## src/rtl/rc4_keystream_ctrl_if.sv

```systemverilog
// Bus between the RC4 sequencer, its key register file, the S-box SRAM and the
// downstream XOR datapath.
interface rc4_keystream_ctrl_if #(
  parameter int KEY_IDX_BITS = 4
);
  logic                    start;
  logic [KEY_IDX_BITS-1:0] key_len_m1;
  logic [KEY_IDX_BITS-1:0] key_idx;
  logic [7:0]              key_byte;
  logic [7:0]              sbox_addr;
  logic [7:0]              sbox_wdata;
  logic                    sbox_we;
  logic [7:0]              sbox_rdata;
  // Keystream handshake: ks_req is taken only while ready is high (or while it
  // is still held high as a chained request at the end of a byte); each taken
  // request yields exactly one single-cycle ks_valid pulse, and ks_byte holds
  // its value until the next pulse. There is no backpressure on ks_valid.
  logic                    ks_req;
  logic                    ks_valid;
  logic [7:0]              ks_byte;
  logic                    ready;
  logic                    busy;
  logic [3:0]              state_dbg;

  modport master (
    input  start, key_len_m1, key_byte, sbox_rdata, ks_req,
    output key_idx, sbox_addr, sbox_wdata, sbox_we,
    output ks_valid, ks_byte, ready, busy, state_dbg
  );

  modport slave (
    output start, key_len_m1, key_byte, sbox_rdata, ks_req,
    input  key_idx, sbox_addr, sbox_wdata, sbox_we,
    input  ks_valid, ks_byte, ready, busy, state_dbg
  );
endinterface

```

## src/rtl/rc4_keystream_ctrl.sv

```systemverilog
// RC4 sequencer: S-box init, key scheduling and on-demand keystream over a
// single-port 256x8 SRAM. Optional keystream discard after KSA: RC4_DROP_EN.
module rc4_keystream_ctrl #(
  parameter int KEY_IDX_BITS = 4,
  parameter int DROP_N       = 256
) (
  input  logic                 clk,
  input  logic                 n_rst,
  rc4_keystream_ctrl_if.master bus
);

`ifdef RC4_DROP_EN
  localparam bit DROP_EN = 1'b1;
`else
  localparam bit DROP_EN = 1'b0;
`endif

  localparam logic [9:0] DROP_LOAD = 10'(DROP_N);

  typedef enum logic [3:0] {
    IDLE     = 4'd0,
    INIT     = 4'd1,
    KSA_RDI  = 4'd2,
    KSA_RDJ  = 4'd3,
    KSA_WRI  = 4'd4,
    KSA_WRJ  = 4'd5,
    READY    = 4'd6,
    PRGA_RDI = 4'd7,
    PRGA_RDJ = 4'd8,
    PRGA_WRI = 4'd9,
    PRGA_WRJ = 4'd10,
    PRGA_RDK = 4'd11,
    PRGA_OUT = 4'd12
  } state_t;

  state_t                  state;
  state_t                  state_nxt;
  logic [7:0]              i_q;
  logic [7:0]              j_q;
  logic [7:0]              si_q;
  logic [7:0]              sj_q;
  logic [KEY_IDX_BITS-1:0] kidx_q;
  logic                    drop_q;
  logic [9:0]              drop_cnt_q;
  logic                    ks_valid_q;
  logic [7:0]              ks_byte_q;

  logic [7:0]              j_ksa;
  logic [7:0]              j_prga;
  logic [7:0]              addr_c;
  logic [7:0]              wdata_c;
  logic                    we_c;
  logic                    last_i;
  logic                    last_drop;

  // New j is formed from the read data arriving this cycle, so the address of
  // S[j] can be presented without an extra cycle.
  assign j_ksa     = j_q + bus.sbox_rdata + bus.key_byte;
  assign j_prga    = j_q + bus.sbox_rdata;
  assign last_i    = (i_q == 8'hFF);
  assign last_drop = (drop_cnt_q == 10'd1);

  always_ff @(posedge clk or negedge n_rst) begin
    if (!n_rst) begin
      state <= IDLE;
    end else begin
      state <= state_nxt;
    end
  end

  always_comb begin
    state_nxt = state;
    case (state)
      IDLE:     if (bus.start) state_nxt = INIT;
      INIT:     if (last_i) state_nxt = KSA_RDI;
      KSA_RDI:  state_nxt = KSA_RDJ;
      KSA_RDJ:  state_nxt = KSA_WRI;
      KSA_WRI:  state_nxt = KSA_WRJ;
      KSA_WRJ: begin
        if (!last_i)      state_nxt = KSA_RDI;
        else if (DROP_EN) state_nxt = PRGA_RDI;
        else              state_nxt = READY;
      end
      READY: begin
        if (bus.start)       state_nxt = INIT;
        else if (bus.ks_req) state_nxt = PRGA_RDI;
      end
      PRGA_RDI: state_nxt = PRGA_RDJ;
      PRGA_RDJ: state_nxt = PRGA_WRI;
      PRGA_WRI: state_nxt = PRGA_WRJ;
      PRGA_WRJ: state_nxt = PRGA_RDK;
      PRGA_RDK: state_nxt = PRGA_OUT;
      // A request still held at the end of a byte chains straight into the next
      // one, giving one byte every six cycles.
      PRGA_OUT: begin
        if (drop_q)          state_nxt = last_drop ? READY : PRGA_RDI;
        else if (bus.ks_req) state_nxt = PRGA_RDI;
        else                 state_nxt = READY;
      end
      default:  state_nxt = IDLE;
    endcase
  end

  always_comb begin
    addr_c  = 8'h00;
    wdata_c = 8'h00;
    we_c    = 1'b0;
    case (state)
      INIT: begin
        we_c    = 1'b1;
        addr_c  = i_q;
        wdata_c = i_q;
      end
      KSA_RDI, PRGA_RDI: addr_c = i_q;
      KSA_RDJ:           addr_c = j_ksa;
      PRGA_RDJ:          addr_c = j_prga;
      KSA_WRI, PRGA_WRI: begin
        we_c    = 1'b1;
        addr_c  = i_q;
        wdata_c = bus.sbox_rdata;
      end
      // The swap writes back the captured S[i], so i == j needs no special case.
      KSA_WRJ, PRGA_WRJ: begin
        we_c    = 1'b1;
        addr_c  = j_q;
        wdata_c = si_q;
      end
      PRGA_RDK:          addr_c = si_q + sj_q;
      default: begin
        addr_c  = 8'h00;
        wdata_c = 8'h00;
        we_c    = 1'b0;
      end
    endcase
  end

  always_ff @(posedge clk or negedge n_rst) begin
    if (!n_rst) begin
      i_q        <= 8'h00;
      j_q        <= 8'h00;
      si_q       <= 8'h00;
      sj_q       <= 8'h00;
      kidx_q     <= '0;
      drop_q     <= 1'b0;
      drop_cnt_q <= 10'd0;
    end else begin
      case (state)
        IDLE: if (bus.start) i_q <= 8'h00;
        INIT: begin
          i_q <= i_q + 8'd1;
          if (last_i) begin
            j_q    <= 8'h00;
            kidx_q <= '0;
          end
        end
        KSA_RDJ: begin
          si_q <= bus.sbox_rdata;
          j_q  <= j_ksa;
        end
        KSA_WRI: sj_q <= bus.sbox_rdata;
        KSA_WRJ: begin
          kidx_q <= (kidx_q == bus.key_len_m1) ? '0 : kidx_q + 1'b1;
          if (last_i) begin
            j_q <= 8'h00;
            // Entering the discard run behaves like a request taken in READY.
            i_q <= DROP_EN ? 8'h01 : 8'h00;
            if (DROP_EN) begin
              drop_q     <= 1'b1;
              drop_cnt_q <= DROP_LOAD;
            end
          end else begin
            i_q <= i_q + 8'd1;
          end
        end
        READY: begin
          if (bus.start)       i_q <= 8'h00;
          else if (bus.ks_req) i_q <= i_q + 8'd1;
        end
        PRGA_RDJ: begin
          si_q <= bus.sbox_rdata;
          j_q  <= j_prga;
        end
        PRGA_WRI: sj_q <= bus.sbox_rdata;
        PRGA_OUT: begin
          if (drop_q) begin
            if (last_drop) begin
              drop_q <= 1'b0;
            end else begin
              drop_cnt_q <= drop_cnt_q - 10'd1;
              i_q        <= i_q + 8'd1;
            end
          end else if (bus.ks_req) begin
            i_q <= i_q + 8'd1;
          end
        end
        default: ;
      endcase
    end
  end

  always_ff @(posedge clk or negedge n_rst) begin
    if (!n_rst) begin
      ks_valid_q <= 1'b0;
      ks_byte_q  <= 8'h00;
    end else begin
      ks_valid_q <= (state == PRGA_OUT) && !drop_q;
      if ((state == PRGA_OUT) && !drop_q) begin
        ks_byte_q <= bus.sbox_rdata;
      end
    end
  end

  assign bus.sbox_addr  = addr_c;
  assign bus.sbox_wdata = wdata_c;
  assign bus.sbox_we    = we_c;
  assign bus.key_idx    = kidx_q;
  assign bus.ks_valid   = ks_valid_q;
  assign bus.ks_byte    = ks_byte_q;
  assign bus.ready      = (state == READY);
  assign bus.busy       = (state != IDLE) && (state != READY);
  assign bus.state_dbg  = state;

endmodule
```

## src/flat_wrapper.sv

```systemverilog
// flat-port wrapper written by rule: the top's interface ports become plain ports
module rc4_keystream_ctrl_flat 
#(
  parameter int KEY_IDX_BITS = 4,
  parameter int DROP_N       = 256
)
  (clk, n_rst, bus_start, bus_key_len_m1, bus_key_byte, bus_sbox_rdata, bus_ks_req, bus_key_idx, bus_sbox_addr, bus_sbox_wdata, bus_sbox_we, bus_ks_valid, bus_ks_byte, bus_ready, bus_busy, bus_state_dbg);
  rc4_keystream_ctrl_if #(.KEY_IDX_BITS(KEY_IDX_BITS)) bus_i ();
  input  logic clk;
  input  logic n_rst;
  input wire logic [$bits(bus_i.start)-1:0] bus_start;
  input wire logic [$bits(bus_i.key_len_m1)-1:0] bus_key_len_m1;
  input wire logic [$bits(bus_i.key_byte)-1:0] bus_key_byte;
  input wire logic [$bits(bus_i.sbox_rdata)-1:0] bus_sbox_rdata;
  input wire logic [$bits(bus_i.ks_req)-1:0] bus_ks_req;
  output wire logic [$bits(bus_i.key_idx)-1:0] bus_key_idx;
  output wire logic [$bits(bus_i.sbox_addr)-1:0] bus_sbox_addr;
  output wire logic [$bits(bus_i.sbox_wdata)-1:0] bus_sbox_wdata;
  output wire logic [$bits(bus_i.sbox_we)-1:0] bus_sbox_we;
  output wire logic [$bits(bus_i.ks_valid)-1:0] bus_ks_valid;
  output wire logic [$bits(bus_i.ks_byte)-1:0] bus_ks_byte;
  output wire logic [$bits(bus_i.ready)-1:0] bus_ready;
  output wire logic [$bits(bus_i.busy)-1:0] bus_busy;
  output wire logic [$bits(bus_i.state_dbg)-1:0] bus_state_dbg;
  assign bus_i.start = bus_start;
  assign bus_i.key_len_m1 = bus_key_len_m1;
  assign bus_i.key_byte = bus_key_byte;
  assign bus_i.sbox_rdata = bus_sbox_rdata;
  assign bus_i.ks_req = bus_ks_req;
  assign bus_key_idx = bus_i.key_idx;
  assign bus_sbox_addr = bus_i.sbox_addr;
  assign bus_sbox_wdata = bus_i.sbox_wdata;
  assign bus_sbox_we = bus_i.sbox_we;
  assign bus_ks_valid = bus_i.ks_valid;
  assign bus_ks_byte = bus_i.ks_byte;
  assign bus_ready = bus_i.ready;
  assign bus_busy = bus_i.busy;
  assign bus_state_dbg = bus_i.state_dbg;
  rc4_keystream_ctrl #(.KEY_IDX_BITS(KEY_IDX_BITS), .DROP_N(DROP_N)) u_core (.clk(clk), .n_rst(n_rst), .bus(bus_i));
endmodule
```

## config.mk

```make
export PLATFORM = asap7
export DESIGN_NAME = rc4_keystream_ctrl_flat
export DESIGN_NICKNAME = d
export VERILOG_FILES = /design/src/rtl/rc4_keystream_ctrl_if.sv /design/src/rtl/rc4_keystream_ctrl.sv /design/src/flat_wrapper.sv
export SDC_FILE = /design/constraint.sdc
export NUM_CORES = 1
export LEC_CHECK = 0
export ABC_AREA = 1
export BUFFER_PORTS_ARGS = -buffer_cell BUFx2_ASAP7_75t_R
export CORE_MARGIN = 1
export CORE_UTILIZATION = 35
export CORNER = BC
export CTS_CLUSTER_DIAMETER = 20
export DETAILED_ROUTE_END_ITERATION = 10
export GPL_ROUTABILITY_DRIVEN = 1
export HOLD_SLACK_MARGIN = 3.0
export PLACE_DENSITY = 0.63
export SLEW_MARGIN = 5
export SYNTH_ARGS = -nofsm -noshare
export SYNTH_HDL_FRONTEND = slang
export SYNTH_SLANG_ARGS = --single-unit
```

## constraint.sdc

```tcl
# times in ps, capacitances in fF
create_clock -name clk -period 460 [get_ports clk]
set_input_delay 46 -clock clk [delete_from_list [all_inputs] [get_ports clk]]
set_output_delay 46 -clock clk [all_outputs]
set_load 2 [all_outputs]
```

==> flow_summary_export.csv, run 1 <==
group,metric,value,unit
status,status,"completed",
finish,n_antenna_cell,0,
synthesis,synthTopCellsByCount,"INVx1 (95), DFFASRHQNx1 (60), NOR2x1 (60), AO21x1 (57), NAND2x1 (43)",
route,via_count,4977,
sta,worst_pin_slew,215.3,ps
critical_path,crit_top_cell,"FAx1",
critical_path,endpoint_kind,"output port",
finish,area_growth,15.03,%
sta,final_max_slew_viol_count,0,
hold_path,hp-class,"in -> reg",
sta,rsz0062_at_grt,"false",
synthesis,ys_warn_count,1,
finish,stdcell_count,758,
synthesis,synth_ff_type,"DFFASRHQNx1",
die,die_y,15.99,µm
critical_path,arrival,382,ps
die,ios,60,
synthesis,synth_top_area_frac,0.3321,
global_routing,grt_overflow,0,
flow_run,maxCapViolCount,0,
critical_path,cp.required,414,ps
global_routing,grt_most_used_layer,"M2",
placement,dp_hpwl,1.184,mm
clocking,clock_path_buffers,2,
critical_path,path_cells,"INVx1, AND2x2, FAx1, INVx2, FAx1, BUFx3, FAx1, INVx1, MAJx2, OAI21x1, NAND2x1, AOI21x1, INVx2, NAND2x2, NAND2x2, NAND2x1, BUFx2",
synthesis,synthCells,536,
route,drtAntennaViolNets,0,
clocking,cts_buffers,9,
route,route.detailed.drc,0,
pwr,p_per_area,12170,nW/µm²
pwr,ir_drop,3.215,mV
global_routing,grt_max_degree,61,
global_routing,grt.m4_usage,0.02026,
sta,relSlewSlack,0.3273,
clocking,cts-root-buf,"BUFx4",
placement,dp_cells,742,
critical_path,critPathTopFamily,"adder cells",
global_routing,grt_pass1_wl,2.338,mm
critical_path,max_stage_delay,49,ps
finish,fillers,989,
die,die-area,255.6,µm²
synthesis,synthArstFlopShare,1.000,
finish,register_area,22.74,µm²
placement,port_buffers,59,
sta,period_needed,427.6,ps
finish,drive_gt1_frac,0.2759,
sta,hold_viol_final,0,
finish,nets,686,
global_routing,grt_pass1_vias,4657,
die,rows,51,
critical_path,cp-start-kind,"register",
global_routing,m2_usage,0.1619,
route,routed_wirelength,1.470,mm
route,drtPass1Iterations,5,
sta,fmaxAchievable,2.338,GHz
sta,skew,3.060,ps
die,core_area,191.8,µm²
critical_path,critPathSlowestCell,"DFFASRHQNx1",
clocking,clock_latency,47,ps
route,wl_per_cell,1.939,µm
synthesis,syn_area,68.48,µm²
clocking,cts_tree,"built",
die,die_x,15.99,µm
synthesis,synthTopCellsByArea,"DFFASRHQNx1 (33%), NOR2x1 (7.7%), AO21x1 (7.3%)",
placement,place.gp.congestion,0.5669,
clocking,htreeDepth,3,
sta,setup_violations,0,
finish,multiInputGateArea,39.34,µm²
synthesis,ys_ff_latch,60,
clocking,clkSinkCount,60,
global_routing,track_usage,0.07072,
synthesis,syn_avg_cell_area,0.1278,µm²
synthesis,synth_most_common_cell,"INVx1",
sta,holdWs,9.441,ps
global_routing,use_m3,0.1462,
pwr,power.leakage,44.20,nW
route,drt_first_iter_violations,131,
route,avgViaCountPerCell,6.566,
clocking,clk_transition_reported_paths,15,ps
critical_path,critPathMaxFanout,5,
synthesis,yosys.area.top_type,"DFFASRHQNx1",
sta,tns,0,ps
die,initial_core_util,0.3570,
critical_path,timing_worst_setup_path_type,"reg -> out",
synthesis,synth-seq-area-share,0.3321,
critical_path,path_buf_inv,6,
clocking,cts_hold_buf,0,
synthesis,yosysUniqueCellTypes,45,
sta,fin_crit_sh,0.9296,
[routing by layer]
metal	up-vias	share of wire	routed length, µm
M1	1871	-	-
M2	2821	0.39	576
M3	251	0.51	754
M4	34	0.074	109
M5	0	0.020	29
M6	0	0	0
M7	-	0	0
[timing repair]
item,CTS,global route
resized for setup,0,0
setup buffers,0,1
setup endpoints to repair,0,3
[registers in the layout (all words and copies together), names as in the netlist]
register	cells
u_core.j_q	8
u_core.drop_cnt_q	10
u_core.bus.ks_byte	8
u_core.bus.key_idx	4
u_core.bus.ks_valid	1
u_core.bus.state_dbg	4
u_core.i_q	8
u_core.drop_q	1
u_core.sj_q	8
u_core.si_q	8
[per-stage QoR]
stage / power, W / setup slack [ps] / area, µm² / utilization
after floorplan: 0.0007038 / 96.84 / 71.06 / -
after global placement: 0.0007902 / 61.13 / 76.95 / 0.4011
after detailed placement: 0.0007990 / 57.28 / 76.95 / 0.4011
after CTS: 0.0009594 / 10.99 / 78.69 / 0.4102
after global routing: 0.0009973 / 11.14 / 78.78 / 0.4106
final: 0.0009587 / 32.36 / 78.78 / 0.4106
[area by class of cell]
class,count,area share
clock buffers,12,0.01906
clock inverters,3,0.002961
inverters,106,0.06311
multi-input cells,355,0.4994
flip-flops and latches,60,0.2887
well taps,102,0.03776
tie cells,60,0.03331
repair buffers,60,0.05571
[where the power goes]
group	internal (W)	total (W)	switching, W
registers	0.000178	0.000205	0.0000263
logic	0.000257	0.000594	0.000337
clock network	0.0000840	0.000160	0.0000759
total	0.000519	0.000959	0.000440
[cells by family after synthesis]
group                      Yosys count  share of synthesized area
adders and majority gates           11                    0.03172
and+or+nand+nor                    176                     0.2519
buffers and inverters              120                    0.09283
other                                1                  0.0006387
xor gates and xnor gates            28                    0.06579
AOI/OAI and AO/OA                  140                     0.2250
DFF                                 60                     0.3321
[worst reg2reg max path, stage delays in order, from the launching register on]
cell and delay [ps]:
DFFASRHQNx1 49, INVx1 11, AND2x2 18, FAx1 25, INVx2 21, FAx1 40, BUFx3 20, FAx1 26
INVx1 12, MAJx2 22, OAI21x1 14, NAND2x1 11, AOI21x1 15, INVx2 9, NAND2x2 9, NAND2x2 8
AOI21x1 10
[cells in the final DEF, fill, tap and decap left out, drive strengths merged, types with 12 or more instances in the layout]
cell type,n
AO21,58
XNOR2,12
NOR2,66
AO221,13
XOR2,16
NAND2,49
DFFASRHQN,60
AOI21,22
OAI21,12
AND2,33
TIEHI,60
INV,109
BUF,72
[path summary, 6_finish.rpt]
check,from,endpoint,slack (ps),depth (start not counted)
setup reg to reg,u_core.j_q[0],u_core.j_q[7],127,16
hold / removal,bus_start,u_core.i_q[0],9,2
setup / recovery,u_core.j_q[0],bus_sbox_addr[7],32,17
hold reg to reg,u_core.i_q[1],u_core.i_q[1],43,1
min in group asynchronous,n_rst,u_core.j_q[6],32,1
max in group asynchronous,n_rst,u_core.i_q[0],379,1
(Power assumes the default switching activity.)
==> run 2: changes to the inputs <==
- PLACE_DENSITY: 0.63 -> not set
==> run 2 against run 1 <==
Compared with the run above:
- global-route usage barely moved
- register-to-register slack barely moved
- cell area rose by 0.30%
- routed wire length fell by 0.20%
- final cell count rose by 0.13%
- worst setup slack got worse by 1.3 ps
- clock power rose by 9%
==> flow_summary_export.csv, run 2 (synthesis gave the netlist of run 1 again) <==
group,metric,value,unit
clocking,cts_tree,"built",
finish,regMostFlops,"u_core.drop_cnt_q",
clocking,clock_latency,47,ps
sta,tns,0,ps
route,routed.top_layer,"M5",
clocking,cts-root-buf,"BUFx4",
global_routing,track_usage,0.07104,
global_routing,grt_pass1_vias,4723,
route,wl_m4,138,µm
route,drt_first_iter_violations,120,
pwr,power.leakage,44.42,nW
placement,place.gp.congestion,0.5850,
route,wl_per_cell,1.933,µm
finish,drive_gt1_frac,0.2770,
critical_path,cp.required,414,ps
status,status,"completed",
critical_path,endpoint_kind,"output port",
critical_path,critPathMaxFanout,5,
critical_path,r2r_cells,16,
die,ios,60,
clocking,cts_hold_buf,0,
clocking,post-cts-setup-buffers,0,
sta,skew,2.590,ps
pwr,p_per_area,12320,nW/µm²
die,die_y,15.99,µm
die,die_x,15.99,µm
finish,stdcell_area,79.01,µm²
die,core_area,191.8,µm²
pwr,ir_drop,3.502,mV
clocking,clkSinkCount,60,
clocking,clk_transition_reported_paths,15,ps
clocking,cts_resized,0,
sta,fin_crit_sh,0.9324,
global_routing,grt_overflow,0,
sta,final_max_slew_viol_count,0,
critical_path,rr_endpoint,"u_core.j_q[7]",
route,route.detailed.drc,0,
clocking,clock_path_buffers,2,
sta,rsz0062_at_grt,"false",
finish,n_antenna_cell,0,
hold_path,hp-class,"in -> reg",
placement,dp_hpwl,1.181,mm
sta,setup_violations,0,
finish,largest_register_ffs,10,
flow_run,maxCapViolCount,0,
critical_path,arrival,383,ps
finish,nets,686,
critical_path,timing_worst_setup_path_type,"reg -> out",
global_routing,grt_max_degree,61,
global_routing,grt_pass1_wl,2.342,mm
route,routed_wirelength,1.467,mm
critical_path,cp-start-kind,"register",
sta,fmaxAchievable,2.332,GHz
route,drtAntennaViolNets,0,
finish,final_cell_mix,"INVx1 (95), NOR2x1 (60), BUFx2 (60), DFFASRHQNx1 (60), TIEHIx1 (60)",
route,m3WireLength,741,µm
hold_path,hold_depth,2,
sta,hold_viol_final,0,
critical_path,regToRegStartpoint,"u_core.j_q[0]",
route,via_count,4967,
finish,area_growth,15.37,%
sta,worst_pin_slew,223.6,ps
die,rows,51,
clocking,htreeDepth,3,
critical_path,ff2ff_setup_slack,126,ps
sta,period_needed,428.9,ps
route,wl_m2,557,µm
clocking,cts_buffers,9,
hold_path,hp-start,"bus_start",
die,initial_core_util,0.3570,
route,drtPass1Iterations,4,
placement,placed_area,76.95,µm²
route,avgViaCountPerCell,6.544,
die,die-area,255.6,µm²
sta,relSlewSlack,0.3011,
placement,port_buffers,59,
finish,final_common_cell,"INVx1",
finish,finalCoreUtilization,0.4118,
hold_path,holdPathEnd,"u_core.i_q[0]",
run 2: cell count changes in the layout (fill, tap and decap cells not counted):
cell and change:
INVx3 -1, BUFx2 +1, BUFx12 +1
run 2: how the worst max path moves through the flow:
stage | depth (start not counted) | endpoint | start
finish | 17 | bus_sbox_addr[7] | u_core.j_q[0]
global route | 16 | bus_sbox_addr[7] | u_core.j_q[0]
CTS | 12 | bus_sbox_addr[3] | u_core.j_q[0]
detailed placement | 16 | bus_sbox_addr[7] | bus_sbox_rdata[0]
global placement | 12 | bus_sbox_addr[3] | bus_sbox_rdata[0]
floorplan | 15 | bus_sbox_addr[7] | u_core.j_q[0]
run 2: layout make-up:
cell class | count | area, µm²
clock buffers | 14 | 1.808
clock inverters | 2 | 0.1604
fillers | 986 | 112.8
inverters | 106 | 4.972
multi-input cells | 355 | 39.34
flip-flops and latches | 60 | 22.74
well taps | 102 | 2.974
tie cells | 60 | 2.624
repair buffers | 60 | 4.389
run 2: where the power goes:
part           total [W]  internal [W]  leakage, nW  switching (W)
Combinational   0.000594      0.000257         36.1       0.000338
Sequential      0.000204      0.000178         6.69      0.0000261
Clock           0.000175      0.000100         1.60      0.0000749
run 2: stage by stage:
step	hold slack (ps)	setup slack [ps]	power [W]	instances
6_report	12.00	31.10	0.0009737	759
5_1_grt	9.701	12.73	0.001014	759
4_1_cts	9.698	10.88	0.0009748	758
3_5_place_dp	43.55	56.80	0.0008000	742
3_3_place_gp	42.50	60.08	0.0007936	742
2_1_floorplan	29.10	96.84	0.0007038	595
run 2: per-layer routing:
| metal | vias up | GRT usage |
|---|---|---|
| M1 | 1873 | - |
| M2 | 2780 | 0.1558 |
| M3 | 279 | 0.1466 |
| M4 | 35 | 0.02888 |
| M5 | 0 | 0.01381 |
| M6 | 0 | 0 |
| M7 | - | 0 |
run 2: critical path: stages, from the launching register on:
cell         delay [ps]
DFFASRHQNx1          50
INVx1                11
AND2x2               18
FAx1                 25
INVx2                21
FAx1                 41
BUFx3                20
FAx1                 26
INVx1                12
MAJx2                22
OAI21x1              14
NAND2x1              11
AOI21x1              15
INVx2                 9
NAND2x2               9
NAND2x2               8
NAND2x1               8
BUFx2                16
==> run 3: changes to the inputs <==
- clock period: 460 -> 450 ps (I/O delays scaled with it)
==> run 3 against run 2 <==
Compared with the run above:
- hold slack got worse by 3.4 ps
- critical path depth unchanged
- critical endpoint unchanged
- final cell count unchanged
==> flow_summary_export.csv, run 3 (synthesis gave the netlist of run 1 again) <==
group,metric,value,unit
pwr,clkPwrFrac,0.176,
clocking,clk_transition_reported_paths,16,ps
clocking,cts-root-buf,"BUFx4",
route,drtPass1Iterations,3,
global_routing,track_usage,0.07140,
critical_path,cp-start-kind,"register",
sta,skew,2.708,ps
die,die_x,15.99,µm
clocking,cts_buffers,9,
clocking,cts_tree,"built",
die,ios,60,
finish,drive_gt1_frac,0.2770,
global_routing,grt_pass1_vias,4697,
clocking,clkSinkCount,60,
pwr,p_total,0.0009926,W
critical_path,timing_worst_setup_path_type,"reg -> out",
clocking,post-cts-setup-buffers,0,
critical_path,endpoint_kind,"output port",
placement,dp_cells,742,
critical_path,critPathMaxFanout,5,
pwr,comb_power_share,0.613,
clocking,cts_resized,0,
placement,port_buffers,59,
sta,final_max_slew_viol_count,0,
sta,hold_viol_final,0,
finish,final_common_cell,"INVx1",
finish,fillers,983,
global_routing,grt_max_degree,61,
clocking,cts_hold_buf,0,
sta,period_needed,430.1,ps
pwr,power.leakage,44.37,nW
finish,stdcell_count,759,
pwr,switchingPower,0.0004551,W
sta,fin_crit_sh,0.9559,
die,rows,51,
route,via_count,4896,
die,die-area,255.6,µm²
critical_path,arrival,385,ps
global_routing,grt_pass1_wl,2.349,mm
clocking,clock_path_buffers,2,
route,drtAntennaViolNets,0,
finish,final_cell_mix,"INVx1 (95), NOR2x1 (60), DFFASRHQNx1 (60), TIEHIx1 (60), BUFx2 (59)",
sta,setup_violations,0,
finish,largest_register_ffs,10,
finish,finalCoreUtilization,0.4115,
clocking,clock_latency,47,ps
die,die_y,15.99,µm
flow_run,maxCapViolCount,0,
placement,dp_hpwl,1.188,mm
pwr,p_int,0.0005374,W
pwr,switching_share,0.4585,
pwr,p_per_area,12570,nW/µm²
hold_path,hp-class,"in -> reg",
pwr,ir_drop,3.708,mV
finish,regMostFlops,"u_core.drop_cnt_q",
die,core_area,191.8,µm²
route,avgViaCountPerCell,6.451,
route,routed_wirelength,1.476,mm
sta,rsz0062_at_grt,"false",
pwr,p_seq_frac,0.211,
sta,relSlewSlack,0.2642,
sta,tns,0,ps
route,wl_per_cell,1.945,µm
route,route.detailed.drc,0,
global_routing,grt_overflow,0,
finish,register_area,22.74,µm²
route,drt_first_iter_violations,106,
clocking,htreeDepth,3,
finish,area_growth,15.29,%
finish,multiInputGateArea,39.34,µm²
die,initial_core_util,0.3570,
critical_path,cp.required,405,ps
finish,nets,686,
status,status,"completed",
placement,place.gp.congestion,0.5850,
sta,worst_pin_slew,235.4,ps
sta,fmaxAchievable,2.325,GHz
sta,holdWs,8.585,ps
finish,n_antenna_cell,0,
-- run 3: metrics by stage --
step                instance area [µm²]  setup slack, ps
floorplan                         71.06            87.84
global placement                  76.95            52.01
detailed placement                76.95            48.56
CTS                               78.86           0.2121
global route                      78.95           0.6856
finish                            78.95            19.85
-- run 3: power by group through the flow --
stage          clock (W)  sequential (W)  combinational, W
6_report        0.000175        0.000209          0.000609
3_5_place_dp           0        0.000213          0.000605
3_3_place_gp           0        0.000213          0.000599
5_1_grt         0.000184        0.000210          0.000638
4_1_cts         0.000178        0.000209          0.000607
2_1_floorplan          0        0.000205          0.000514
-- run 3: layout make-up --
type / instances / share of cell area
tie: 60 / 0.03324
clock inverter: 4 / 0.004432
timing repair buffer: 60 / 0.05559
multi-input combinational: 355 / 0.4982
tap: 102 / 0.03767
sequential: 60 / 0.2881
inverter: 106 / 0.06297
clock buffer: 12 / 0.01976
-- run 3: critical path, stage by stage (launching register included) --
cell	delay, ps
DFFASRHQNx1	50
INVx1	11
AND2x2	18
FAx1	24
INVx2	21
FAx1	40
BUFx3	20
FAx1	26
INVx1	12
MAJx2	22
OAI21x1	14
NAND2x1	11
AOI21x1	16
INVx2	9
NAND2x2	9
NAND2x2	8
NAND2x1	8
BUFx2	16
-- run 3: worst paths after layout --
check	slack, ps	start	to	cells after the start
min in group asynchronous	20	n_rst	u_core.j_q[6]	1
worst min register to register	44	u_core.i_q[1]	u_core.i_q[1]	1
worst max register to register	115	u_core.j_q[0]	u_core.j_q[7]	16
worst max-delay path	20	u_core.j_q[0]	bus_sbox_addr[7]	17
worst min-delay path	9	bus_start	u_core.i_q[0]	2
max in group asynchronous	369	n_rst	u_core.bus.state_dbg[1]	1
-- run 3: routing by layer --
layer / GRT usage / wire length [µm] / vias up
M7: 0 / 0 / -
M6: 0 / 0 / 0
M5: 0.01287 / 27 / 0
M4: 0.02979 / 141 / 31
M3: 0.1497 / 755 / 255
M2: 0.1540 / 551 / 2738
M1: - / - / 1872
